**src/rtl/uart_tx_regs.sv**
```systemverilog
// uart_tx_regs: register-mapped UART transmitter with a TX FIFO.
//
// Register map (register_index):
//   0 DATA    write-only; pushes register_write_value[7:0] into the TX FIFO
//   1 STATUS  read-only; bit0 fifo_full, bit1 busy, bit2 overflow (read clears)
//   2 DIVISOR read/write; bit period = DIVISOR+1 clk cycles
//   others    read 0, writes ignored
//
// Ports:
//   clk                   single clock, rising edge
//   reset                 asynchronous active-low reset
//   register_index[11:0]  register address
//   register_read         read strobe (clears overflow on a STATUS read)
//   register_write        write strobe
//   register_write_value  write data
//   register_read_value   combinational read data selected by register_index
//   tx                    registered serial output, idles high
//
// Optional feature: define UART_TX_PARITY_EN to append one even-parity bit
// between the data bits and the stop bit (11 bit periods per frame instead of 10).
module uart_tx_regs #(
    parameter int unsigned FIFO_DEPTH      = 8,
    parameter logic [15:0] DEFAULT_DIVISOR = 16'd15
) (
    input  logic        clk,
    input  logic        reset,
    input  logic [11:0] register_index,
    input  logic        register_read,
    input  logic        register_write,
    input  logic [15:0] register_write_value,
    output logic [15:0] register_read_value,
    output logic        tx
);

    localparam int unsigned ADDR_W = $clog2(FIFO_DEPTH);
    localparam int unsigned PTR_W  = ADDR_W + 1;

    localparam logic [11:0] IDX_DATA    = 12'd0;
    localparam logic [11:0] IDX_STATUS  = 12'd1;
    localparam logic [11:0] IDX_DIVISOR = 12'd2;

`ifdef UART_TX_PARITY_EN
    typedef enum logic [2:0] {
        ST_IDLE   = 3'd0,
        ST_START  = 3'd1,
        ST_DATA   = 3'd2,
        ST_PARITY = 3'd3,
        ST_STOP   = 3'd4
    } state_t;
`else
    typedef enum logic [2:0] {
        ST_IDLE  = 3'd0,
        ST_START = 3'd1,
        ST_DATA  = 3'd2,
        ST_STOP  = 3'd4
    } state_t;
`endif

    state_t state, state_next;

    logic [7:0]       fifo_mem [FIFO_DEPTH];
    logic [PTR_W-1:0] wr_ptr;
    logic [PTR_W-1:0] rd_ptr;
    logic [7:0]       fifo_head_c;
    logic             fifo_empty_c;
    logic             fifo_full_c;
    logic             push_c;
    logic             pop_c;

    logic             data_wr_c;
    logic             div_wr_c;
    logic             status_rd_c;
    logic             ovf_set_c;
    logic             busy_c;

    logic [15:0]      divisor;
    logic             overflow;

    logic [15:0]      cycle_cnt, cycle_next;
    logic [2:0]       bit_cnt, bit_next;
    logic [7:0]       shift_reg, shift_next;
    logic [15:0]      div_lat, div_next;
    logic             tx_next;
    logic             period_done_c;
    logic             load_c;
`ifdef UART_TX_PARITY_EN
    logic             parity_bit, parity_next;
`endif

    // Register decode
    assign data_wr_c   = register_write && (register_index == IDX_DATA);
    assign div_wr_c    = register_write && (register_index == IDX_DIVISOR);
    assign status_rd_c = register_read  && (register_index == IDX_STATUS);

    // FIFO flags: equal index bits with differing wrap bit means full
    assign fifo_empty_c = (wr_ptr == rd_ptr);
    assign fifo_full_c  = (wr_ptr[ADDR_W-1:0] == rd_ptr[ADDR_W-1:0]) &&
                          (wr_ptr[ADDR_W] != rd_ptr[ADDR_W]);
    assign fifo_head_c  = fifo_mem[rd_ptr[ADDR_W-1:0]];

    // A full FIFO still accepts a write when the transmitter pops in the same cycle
    assign push_c    = data_wr_c && (!fifo_full_c || pop_c);
    assign ovf_set_c = data_wr_c && fifo_full_c && !pop_c;

    assign busy_c        = !fifo_empty_c || (state != ST_IDLE);
    assign period_done_c = (cycle_cnt == div_lat);

    // FIFO pointers
    always_ff @(posedge clk or negedge reset) begin
        if (!reset) begin
            wr_ptr <= '0;
            rd_ptr <= '0;
        end else begin
            if (push_c) wr_ptr <= wr_ptr + PTR_W'(1);
            if (pop_c)  rd_ptr <= rd_ptr + PTR_W'(1);
        end
    end

    // FIFO storage, contents are don't-care until written
    always_ff @(posedge clk) begin
        if (push_c) fifo_mem[wr_ptr[ADDR_W-1:0]] <= register_write_value[7:0];
    end

    // Divisor register and sticky overflow flag (set beats read-clear)
    always_ff @(posedge clk or negedge reset) begin
        if (!reset) begin
            divisor  <= DEFAULT_DIVISOR;
            overflow <= 1'b0;
        end else begin
            if (div_wr_c) divisor <= register_write_value;
            if (ovf_set_c)        overflow <= 1'b1;
            else if (status_rd_c) overflow <= 1'b0;
        end
    end

    // Transmitter state and datapath registers
    always_ff @(posedge clk or negedge reset) begin
        if (!reset) begin
            state      <= ST_IDLE;
            tx         <= 1'b1;
            cycle_cnt  <= '0;
            bit_cnt    <= '0;
            shift_reg  <= '0;
            div_lat    <= '0;
`ifdef UART_TX_PARITY_EN
            parity_bit <= 1'b0;
`endif
        end else begin
            state      <= state_next;
            tx         <= tx_next;
            cycle_cnt  <= cycle_next;
            bit_cnt    <= bit_next;
            shift_reg  <= shift_next;
            div_lat    <= div_next;
`ifdef UART_TX_PARITY_EN
            parity_bit <= parity_next;
`endif
        end
    end

    // Next-state and datapath; tx_next is the level driven during the next cycle
    always_comb begin
        state_next  = state;
        tx_next     = tx;
        cycle_next  = cycle_cnt;
        bit_next    = bit_cnt;
        shift_next  = shift_reg;
        div_next    = div_lat;
        load_c      = 1'b0;
        pop_c       = 1'b0;
`ifdef UART_TX_PARITY_EN
        parity_next = parity_bit;
`endif

        case (state)
            ST_IDLE: begin
                tx_next = 1'b1;
                if (!fifo_empty_c) load_c = 1'b1;
            end

            ST_START: begin
                if (period_done_c) begin
                    state_next = ST_DATA;
                    cycle_next = '0;
                    bit_next   = '0;
                    tx_next    = shift_reg[0];
                end else begin
                    cycle_next = cycle_cnt + 16'd1;
                end
            end

            ST_DATA: begin
                if (period_done_c) begin
                    cycle_next = '0;
                    if (bit_cnt == 3'd7) begin
`ifdef UART_TX_PARITY_EN
                        state_next = ST_PARITY;
                        tx_next    = parity_bit;
`else
                        state_next = ST_STOP;
                        tx_next    = 1'b1;
`endif
                    end else begin
                        bit_next   = bit_cnt + 3'd1;
                        shift_next = {1'b0, shift_reg[7:1]};
                        tx_next    = shift_reg[1];
                    end
                end else begin
                    cycle_next = cycle_cnt + 16'd1;
                end
            end

`ifdef UART_TX_PARITY_EN
            ST_PARITY: begin
                if (period_done_c) begin
                    state_next = ST_STOP;
                    cycle_next = '0;
                    tx_next    = 1'b1;
                end else begin
                    cycle_next = cycle_cnt + 16'd1;
                end
            end
`endif

            ST_STOP: begin
                if (period_done_c) begin
                    cycle_next = '0;
                    if (!fifo_empty_c) begin
                        load_c = 1'b1;
                    end else begin
                        state_next = ST_IDLE;
                        tx_next    = 1'b1;
                    end
                end else begin
                    cycle_next = cycle_cnt + 16'd1;
                end
            end

            default: begin
                state_next = ST_IDLE;
                tx_next    = 1'b1;
            end
        endcase

        // Frame start: pop the head, latch the divisor, drive the start bit
        if (load_c) begin
            pop_c       = 1'b1;
            state_next  = ST_START;
            shift_next  = fifo_head_c;
            div_next    = divisor;
            cycle_next  = '0;
            bit_next    = '0;
            tx_next     = 1'b0;
`ifdef UART_TX_PARITY_EN
            parity_next = ^fifo_head_c;
`endif
        end
    end

    // Read mux, independent of register_read
    always_comb begin
        register_read_value = '0;
        case (register_index)
            IDX_STATUS:  register_read_value = {13'd0, overflow, busy_c, fifo_full_c};
            IDX_DIVISOR: register_read_value = divisor;
            default:     register_read_value = '0;
        endcase
    end

endmodule

```
**config.mk**
```make
export PLATFORM = asap7
export DESIGN_NAME = uart_tx_regs
export DESIGN_NICKNAME = d
export VERILOG_FILES = /design/src/rtl/uart_tx_regs.sv
export SDC_FILE = /design/constraint.sdc
export NUM_CORES = 1
export LEC_CHECK = 0
export BUFFER_PORTS_ARGS = -buffer_cell BUFx3_ASAP7_75t_R
export CORE_MARGIN = 1
export CORE_UTILIZATION = 61
export CORNER = TC
export DETAILED_ROUTE_END_ITERATION = 8
export GPL_TIMING_DRIVEN = 0
export PLACE_DENSITY = 0.94
export REMOVE_ABC_BUFFERS = 1
export SKIP_LAST_GASP = 1
export SLEW_MARGIN = 20
export SYNTH_ARGS = -nofsm -noshare
export SYNTH_HDL_FRONTEND = slang
export SYNTH_SLANG_ARGS = --single-unit
```
**constraint.sdc**
```tcl
# times in ps, capacitances in fF
create_clock -name clk -period 410 [get_ports clk]
set_clock_uncertainty 10 [all_clocks]
set_input_delay 61.5 -clock clk [delete_from_list [all_inputs] [get_ports clk]]
set_output_delay 61.5 -clock clk [all_outputs]
set_load 0.5 [all_outputs]
```
==> results.cfg, run 1 <==
[status]
status = completed

[final_layout]
final_core_util_pct = 71.81
area_delta_synth_final_pct = 16.11
num_antenna_cells = 0
instances_no_fill = 1012
fin_nets = 935
fin_area_um2 = 121.6
multi_input_area_um2 = 50.33
drive_above_1_share_pct = 35.26
regArea_um2 = 45.96
largest_reg_flops = 64
fillers = 667

[floorplan]
die_w_um = 15.10
rows = 48
die_area_um2 = 228.1
core-area_um2 = 169.4
ioPinCount = 49
die_h_um = 15.10
initial_core_util_pct = 61.85

[global_route]
grt_pass1_wl_mm = 3.390
grt_max_degree = 73
grt-ovfl-total = 0
grt_pass1_vias = 6766
grtUsageTotal_pct = 11.58

[cts]
cts.clk_slew.worst_paths_ps = 17
cts_tree = built
clk-insertion-delay-late_ps = 86
cts_root_buf = BUFx4
cts_buffer_depth = 2
cts_num_sinks = 136
numCtsBuffers = 17
h-tree-depth = 4

[worst_setup_path]
crit_type = register to register
crit_fanout = 10
critPathBufInv = 1
arrival_ps = 463
startpoint_type = register
crit_chain = XNOR2x2, AND4x1, AND5x2, AO21x2, BUFx6f, AO32x2, NAND2x2, XOR2x2
cpPeakStageDelay_ps = 77
cp_data_required_time_ps = 464
cpLargestDelayFamily = simple AND/OR/NAND/NOR gates
cp_slowest_cell = DFFASRHQNx1
end_kind = register

[synth]
synth_seq_area_share_pct = 43.88
synth_comb_area_leader = compound AO/OA/AOI/OAI gates
synthTopCellsByCount = INVx1 (92), AO21x1 (84), OA21x2 (84)
synth_xor_area_share_pct = 5.234
synth_top_area_cell = DFFASRHQNx1
synth-simple-area-share_pct = 18.08
synth_warnings = 1
synth_top_area_share_pct = 26.06
ys_seq_elements = 136
syn_area_per_cell_um2 = 0.1362
synthTopCellsByArea = DFFASRHQNx1 (26%), DFFHQNx1 (18%), OA21x2 (8.2%)
syn_area_um2 = 104.7
syn_inst = 769
synth-main-ff-cell = DFFASRHQNx1
synthAdderAreaFrac_pct = 0.1253
ys_async_sr_fraction_pct = 52.94
synth.most_common_cell = INVx1
ys_types = 39
synth_compound_area_share_pct = 24.04

[detailed_routing]
routed_wl_mm = 2.223
drt-m2-wl_um = 709
viasPerCell = 7.530
drc = 0
dr_wl_m4_um = 321
wl_m3_mm = 1.132
num_vias = 7620
ant_nets = 0
dr.pass1.iters = 4
wire_per_inst_um = 2.197
drtIter0Drc = 300

[placement]
dpl_worst_slack_ps = -118.0
gp_congestion = 0.5758
portBuffers = 48
placed_cells = 939
placed_cell_area_um2 = 111.2
dp_hpwl_mm = 1.396

[sta]
tightest_slew_ps = 155.7
rsz0062_at_grt = no
slew_headroom_pct = 51.35
finalCritPeriodShare_pct = 99.65
report.final.slew_viol_count = 0
fin_crit_ps = 408.6
max_freq_ghz = 2.448
fin_ws_ps = 1.449
hold_violations = 0
fin_tns_setup_ps = 0
hold_slack_ps = 4.025
finalSetupViolations = 0

[worst_hold_path]
hold_class = input port to register

[pwr]
p_per_area_nw_per_um2 = 6368
p_leak_nw = 123.5
ir_worst_vdd_v = 0.003590
power.total_mw = 0.7744

[job]
cap_viol_max_count = 0
-- cell type report --
| cell class | instances | share of cell area [%] |
|---|---|---|
| clock buffer | 18 | 3.129 |
| clock inverter | 14 | 2.110 |
| inverter | 92 | 3.309 |
| multi-input combinational | 490 | 41.39 |
| sequential | 136 | 37.79 |
| tap | 96 | 2.302 |
| tie | 72 | 2.590 |
| timing repair buffer | 94 | 7.385 |
-- kinds of logic (layout without fill, tap and decap cells) --
family,after synthesis,after routing
fa+ha+maj,1,1
flops,136,136
simple gates,206,207
other cells,1,72
xor+xnor,34,34
buf+inv,146,218
compound gates,245,248
-- placed cells by master, fill, tap and decap left out, types with 2 or more instances in the layout --
cell / count
AND2x2: 25
AND3x1: 30
AND4x1: 2
AND5x2: 2
AO21x1: 83
AO21x2: 2
AO22x1: 2
AO32x1: 8
AO32x2: 2
AOI21x1: 20
BUFx10: 16
BUFx16f: 2
BUFx2: 20
BUFx3: 62
BUFx6f: 10
CKINVDCx6p67: 2
CKINVDCx8: 2
DFFASRHQNx1: 72
DFFHQNx1: 64
INVx1: 92
INVx3: 3
INVx6: 5
NAND2x1: 68
NAND2x2: 3
NAND3x1: 2
NOR2x1: 24
OA211x2: 36
OA21x2: 84
OAI21x1: 6
OAI22x1: 2
OR2x2: 8
OR3x1: 29
OR4x1: 8
OR5x1: 2
TIEHIx1: 72
XNOR2x1: 2
XNOR2x2: 20
XOR2x2: 12
-- path summary, 6_finish.rpt --
path	start	end	slack, ps	cells past startpoint
min reg2reg	div_lat[3]$_DFFE_PN0P_	div_lat[3]$_DFFE_PN0P_	51	1
max in group asynchronous	reset	tx$_DFFE_PN1P_	297	5
max	cycle_cnt[2]$_DFFE_PN0P_	wr_ptr[3]$_DFFE_PN0P_	1	8
min	register_write_value[10]	divisor[10]$_DFFE_PN0P_	4	3
min in group asynchronous	reset	divisor[7]$_DFFE_PN0P_	9	4
max reg2reg	cycle_cnt[2]$_DFFE_PN0P_	wr_ptr[3]$_DFFE_PN0P_	1	8
-- worst register-to-register path, stage by stage, from the launching register on --
cell,delay (ps)
DFFASRHQNx1,77
XNOR2x2,39
AND4x1,31
AND5x2,42
AO21x2,31
BUFx6f,23
AO32x2,59
NAND2x2,32
XOR2x2,44
-- routing by layer --
layer  global-route usage, %  vias up  share of wire [%]
M2                     25.99     4048                 32
M5                     3.282        0                2.7
M4                     3.673       77                 14
M6                         0        0                  0
M7                         0        -                  0
M1                         -     2781                  -
M3                     23.61      714                 51
-- power by group --
group | internal, mW | leakage, nW | total, mW | switching [mW]
combinational | 0.0111 | 88.9 | 0.0278 | 0.0166
sequential | 0.334 | 26.8 | 0.335 | 0.000406
clock | 0.219 | 7.79 | 0.412 | 0.193
-- what timing repair did --
item,in CTS,in global routing
hold buffers,16,4
gates cloned,3,1
endpoints found under the hold margin,40,50
setup buffers,10,5
pin swaps,2,0
gates resized for setup,5,2
endpoints found under the setup margin,110,36
Note: power is estimated with default switching activity, not from simulation.
==> inputs of run 2 (changes only) <==
SLEW_MARGIN = not set   (was 20)
clock period = 390 ps   (was 410 ps; I/O delays follow)
==> run 2 against run 1 <==
Non-clock buffer count grew 9. Worst hold slack lost 1.4 ps. Maximum frequency rose by 5.0%. Largest cell class unchanged. Sequential power increased by 5%. Via count increased by 2.9%. First-iteration DRC count fell by 40%. Routed wire length increased by 6.2%. Highest routed layer is now M6. Setup slack got worse by 0.61 ps.
==> results.cfg, run 2 (same netlist as run 1, synthesis figures left out) <==
[status]
status = completed

[cts]
numCtsBuffers = 17
cts_buffer_depth = 2
clk-insertion-delay-late_ps = 87
cts_tree = built
cts_root_buf = BUFx4
cts_num_sinks = 136
h-tree-depth = 4
cts.clk_slew.worst_paths_ps = 18

[worst_setup_path]
reg2reg_depth = 7
arrival_ps = 441
cp_data_required_time_ps = 442
crit_type = register to register
startpoint_type = register
crit_fanout = 10
end_kind = register
r2r-start = cycle_cnt[6]$_DFFE_PN0P_
reg2reg_to = wr_ptr[3]$_DFFE_PN0P_
crit_start = cycle_cnt[6]$_DFFE_PN0P_
reg2reg_slack_ps = 0.8

[placement]
portBuffers = 48
gp_congestion = 0.5758
placed_cells = 933
dp_hpwl_mm = 1.367

[global_route]
grtUsageTotal_pct = 12.15
grt_max_degree = 73
grt_pass1_wl_mm = 3.515
grt-ovfl-total = 0
grt_pass1_vias = 6872

[detailed_routing]
num_vias = 7841
routed_wl_mm = 2.361
drc = 0
wire_per_inst_um = 2.310
ant_nets = 0
drtIter0Drc = 180
dr.pass1.iters = 4
viasPerCell = 7.672

[worst_hold_path]
holdPathStages = 3
hold_class = input port to register
min_to = divisor[14]$_DFFE_PN0P_
min-delay-start = register_write_value[14]

[final_layout]
multi_input_area_um2 = 50.65
fillers = 642
regArea_um2 = 45.96
largest_reg_flops = 64
instances_no_fill = 1022
fin_nets = 945
area_delta_synth_final_pct = 16.20
drive_above_1_share_pct = 36.18
final_cell_mix = INVx1 (92), OA21x2 (84), AO21x1 (83), DFFASRHQNx1 (72), TIEHIx1 (72)
layout_commonest_cell = INVx1
num_antenna_cells = 0

[sta]
hold_violations = 0
report.final.slew_viol_count = 0
finalSetupViolations = 0
max_freq_ghz = 2.570
fin_tns_setup_ps = 0
hold_slack_ps = 2.658
tightest_slew_ps = 226.4
fin_crit_ps = 389.2
finalCritPeriodShare_pct = 99.79
slew_headroom_pct = 29.25

[pwr]
power.total_mw = 0.8032
p_leak_nw = 124.0
swShare_pct = 26.15
p_int_mw = 0.5930
pwr-share-clk_pct = 52.6
p_sw_mw = 0.2100
p_per_area_nw_per_um2 = 6599
power_frac_comb_pct = 3.5
pwr-share-seq_pct = 43.9
ir_worst_vdd_v = 0.002918

[job]
cap_viol_max_count = 0

[floorplan]
ioPinCount = 49
die_w_um = 15.10
die_h_um = 15.10
initial_core_util_pct = 61.85
die_area_um2 = 228.1
rows = 48
core-area_um2 = 169.4
## run 2: per-layer routing
metal | global-route usage, % | up-vias | wire [um]
M5 | 3.643 | 4 | 80
M2 | 27.46 | 4215 | 731
M7 | 0 | - | 0
M1 | - | 2802 | -
M3 | 24.99 | 730 | 1210
M4 | 3.170 | 90 | 337
M6 | 0 | 0 | 1
## run 2: final cells by class
type	count	area share (%)
flip-flops and latches	136	37.76
tie cells	72	2.587
well taps	96	2.300
multi-input cells	491	41.61
repair buffers	103	7.499
clock buffers	20	3.270
inverters	92	3.306
clock inverters	12	1.665
## run 2: power groups by stage
stage          Sequential, mW  Clock, mW  Combinational, mW
3_5_place_dp            0.363          0             0.0227
3_3_place_gp            0.363          0             0.0226
4_1_cts                 0.353      0.420             0.0260
6_report                0.352      0.423             0.0281
2_1_floorplan           0.363          0            0.00708
5_1_grt                 0.352      0.434             0.0294
## run 2: worst max-delay path by stage
stage | to | cells past startpoint
2_1_floorplan | fifo_mem[1][0]$_DFFE_PP_ | 6
3_3_place_gp | shift_reg[3]$_DFFE_PN0P_ | 6
3_5_place_dp | fifo_mem[3][6]$_DFFE_PP_ | 6
4_1_cts | wr_ptr[3]$_DFFE_PN0P_ | 7
5_1_grt | fifo_mem[6][7]$_DFFE_PP_ | 8
6_report | wr_ptr[3]$_DFFE_PN0P_ | 7
## run 2: what timing repair did
item                                    CTS  global route
hold buffers                             17             7
setup buffers                            18            10
pin swaps                                 4             2
endpoints found under the setup margin  120            35
gates cloned                              5             0
endpoints found under the hold margin    77            12
gates resized for setup                   9             2
## run 2: through the flow
step	utilization, %	area (um^2)	setup WS [ps]
2_1_floorplan	-	102.9	-180.8
4_1_cts	70.97	120.2	1.345
5_1_grt	71.87	121.7	-1.344
3_3_place_gp	64.87	109.9	-267.1
3_5_place_dp	65.13	110.3	-218.8
6_report	71.87	121.7	0.8377
## run 2: critical path, stage by stage (launching register included)
cell	delay [ps]
DFFASRHQNx1	72
XNOR2x2	36
AND4x1	32
AND5x2	42
AO21x2	46
AO32x2	53
NAND2x2	26
XOR2x2	43
==> inputs of run 3 (changes only) <==
CORE_ASPECT_RATIO = 0.5   (was not set)
CTS_CLUSTER_SIZE = 25   (was not set)
REMOVE_ABC_BUFFERS = not set   (was 1)
==> run 3 against run 2 <==
The flow now finishes with violations (negative hold slack). Non-clock buffer count increased by 14. Setup slack improved by 5.0 ps. Register-to-register slack improved by 5 ps. Critical path depth increased by 1. Design area about the same. Sequential power about the same. Via count decreased by 0.94%. Combinational power decreased by 5%. Die area increased by 1.4%. Largest cell class unchanged. Largest power group unchanged.
==> results.cfg, run 3 (same netlist as run 1, synthesis figures left out) <==
[worst_setup_path]
cpPeakStageDelay_ps = 59
end_kind = register
crit_fanout = 10
path_common_cell = BUFx2
cp_data_required_time_ps = 444
reg2reg_slack_ps = 6
startpoint_type = register
reg2reg_depth = 8
cp_slowest_cell = DFFASRHQNx1
crit_type = register to register
arrival_ps = 439
crit_chain = BUFx4f, XOR2x2, OR4x1, AND3x1, BUFx2, NAND2x1, BUFx2, OA21x2
reg2reg_to = div_lat[1]$_DFFE_PN0P_
r2r-start = wr_ptr[1]$_DFFE_PN0P_

[detailed_routing]
num_vias = 7767
drc = 0
viasPerCell = 7.744
drtIter0Drc = 292
wire_per_inst_um = 2.280
ant_nets = 0
routed_wl_mm = 2.287
dr.pass1.iters = 4

[cts]
cts_num_sinks = 136
cts.clk_slew.worst_paths_ps = 17
clk-insertion-delay-late_ps = 88
cts_tree = built
numCtsBuffers = 17
cts_buffer_depth = 2
h-tree-depth = 4
cts_root_buf = BUFx4

[pwr]
p_leak_nw = 125.4
pwr-share-clk_pct = 53.2
power_frac_comb_pct = 3.3
p_per_area_nw_per_um2 = 6653
p_sw_mw = 0.2132
swShare_pct = 26.34
p_int_mw = 0.5961
pwr-share-seq_pct = 43.5
ir_worst_vdd_v = 0.002887

[final_layout]
fin_area_um2 = 121.7
fin_nets = 954
area_delta_synth_final_pct = 16.16
layout_commonest_cell = INVx1
fillers = 671
num_antenna_cells = 0
final_cell_mix = INVx1 (92), OA21x2 (84), AO21x1 (83), DFFASRHQNx1 (72), TIEHIx1 (72)
largest_reg_flops = 64
instances_no_fill = 1003
drive_above_1_share_pct = 36.36

[floorplan]
die_h_um = 11.27
die_area_um2 = 231.3
rows = 34
die_w_um = 20.53
initial_core_util_pct = 61.78
ioPinCount = 49
core-area_um2 = 169.5

[sta]
max_freq_ghz = 2.603
finalCritPeriodShare_pct = 98.51
slew_headroom_pct = 26.92
finalSetupViolations = 0
tightest_slew_ps = 233.8
hold_slack_ps = -6.107
hold_violations = 3
fin_ws_ps = 5.829
fin_crit_ps = 384.2
report.final.slew_viol_count = 0

[placement]
placed_cell_area_um2 = 113.3
dp_hpwl_mm = 1.522
dpl_worst_slack_ps = -7.157
placed_cells = 948
gp_congestion = 0.6002
portBuffers = 40

[status]
violations = negative hold slack
status = finished with violations

[global_route]
grt-ovfl-total = 0
grt_max_degree = 73
grtUsageTotal_pct = 11.98
grt_pass1_vias = 6963
grt_pass1_wl_mm = 3.520

[job]
cap_viol_max_count = 0

[worst_hold_path]
hold_class = input port to asynchronous set/reset pin
## run 3: changes by cell type in the layout (fill, tap and decap cells not counted), sizes merged
cell and change:
CKINVDC +2, INV -3, AO32 -2, BUF +15, NAND2 -1, AO21 -2
## run 3: per-layer routing
layer | track usage [%] | vias to the layer above | routed length [um]
M1 | - | 2807 | -
M3 | 25.89 | 740 | 1196
M5 | 3.721 | 0 | 73
M2 | 26.16 | 4131 | 701
M7 | 0 | - | 0
M6 | 0 | 0 | 0
M4 | 2.626 | 89 | 315
## run 3: area by class of cell
| type | count | area, um^2 | share of cell area, % |
|---|---|---|---|
| multi-input combinational | 486 | 49.75 | 40.89 |
| tie | 72 | 3.149 | 2.588 |
| clock buffer | 21 | 4.112 | 3.379 |
| buffer | 54 | 5.045 | 4.146 |
| timing repair buffer | 63 | 5.234 | 4.302 |
| clock inverter | 11 | 2.420 | 1.989 |
| sequential | 136 | 45.96 | 37.77 |
| inverter | 92 | 4.024 | 3.307 |
| tap | 68 | 1.983 | 1.630 |
## run 3: critical path, delay by kind of cell (launching register included)
family                    cells  cell delay [ps]
buffers and inverters         3              113
xor gates and xnor gates      1               33
and+or+nand+nor               3              111
AOI/OAI and AO/OA             1               31
DFF                           1               59
## run 3: repair_timing
action,in CTS,in global routing
endpoints found under the hold margin,9,14
pin swaps,0,0
hold buffers,9,9
resized for setup,0,2
setup buffers,1,3
endpoints found under the setup margin,31,38
cloned,0,1
## run 3: worst max-delay path by stage
stage / depth (start not counted) / startpoint / slack (ps) / to
floorplan: 10 / cycle_cnt[8]$_DFFE_PN0P_ / 30 / fifo_mem[4][1]$_DFFE_PP_
global placement: 10 / cycle_cnt[8]$_DFFE_PN0P_ / 0.3 / fifo_mem[2][7]$_DFFE_PP_
detailed placement: 10 / cycle_cnt[8]$_DFFE_PN0P_ / -7 / fifo_mem[4][1]$_DFFE_PP_
CTS: 10 / cycle_cnt[0]$_DFFE_PN0P_ / 0.2 / fifo_mem[4][1]$_DFFE_PP_
global route: 8 / wr_ptr[1]$_DFFE_PN0P_ / -3 / div_lat[1]$_DFFE_PN0P_
finish: 8 / wr_ptr[1]$_DFFE_PN0P_ / 6 / div_lat[1]$_DFFE_PN0P_
## run 3: stage by stage
| step | util (%) | TNS (ps) | total power [mW] |
|---|---|---|---|
| 6_report | 71.77 | 0 | 0.8094 |
| 5_1_grt | 71.77 | -2.986 | 0.8224 |
| 4_1_cts | 71.14 | 0 | 0.8052 |
| 3_5_place_dp | 66.85 | -140.4 | 0.3859 |
| 3_3_place_gp | 66.85 | 0 | 0.3856 |
| 2_1_floorplan | - | 0 | 0.3738 |
## run 3: power groups by stage
stage | combinational (mW) | sequential (mW) | clock [mW]
floorplan | 0.0110 | 0.363 | 0
global placement | 0.0227 | 0.363 | 0
detailed placement | 0.0230 | 0.363 | 0
CTS | 0.0246 | 0.352 | 0.428
global route | 0.0282 | 0.351 | 0.443
finish | 0.0268 | 0.352 | 0.431
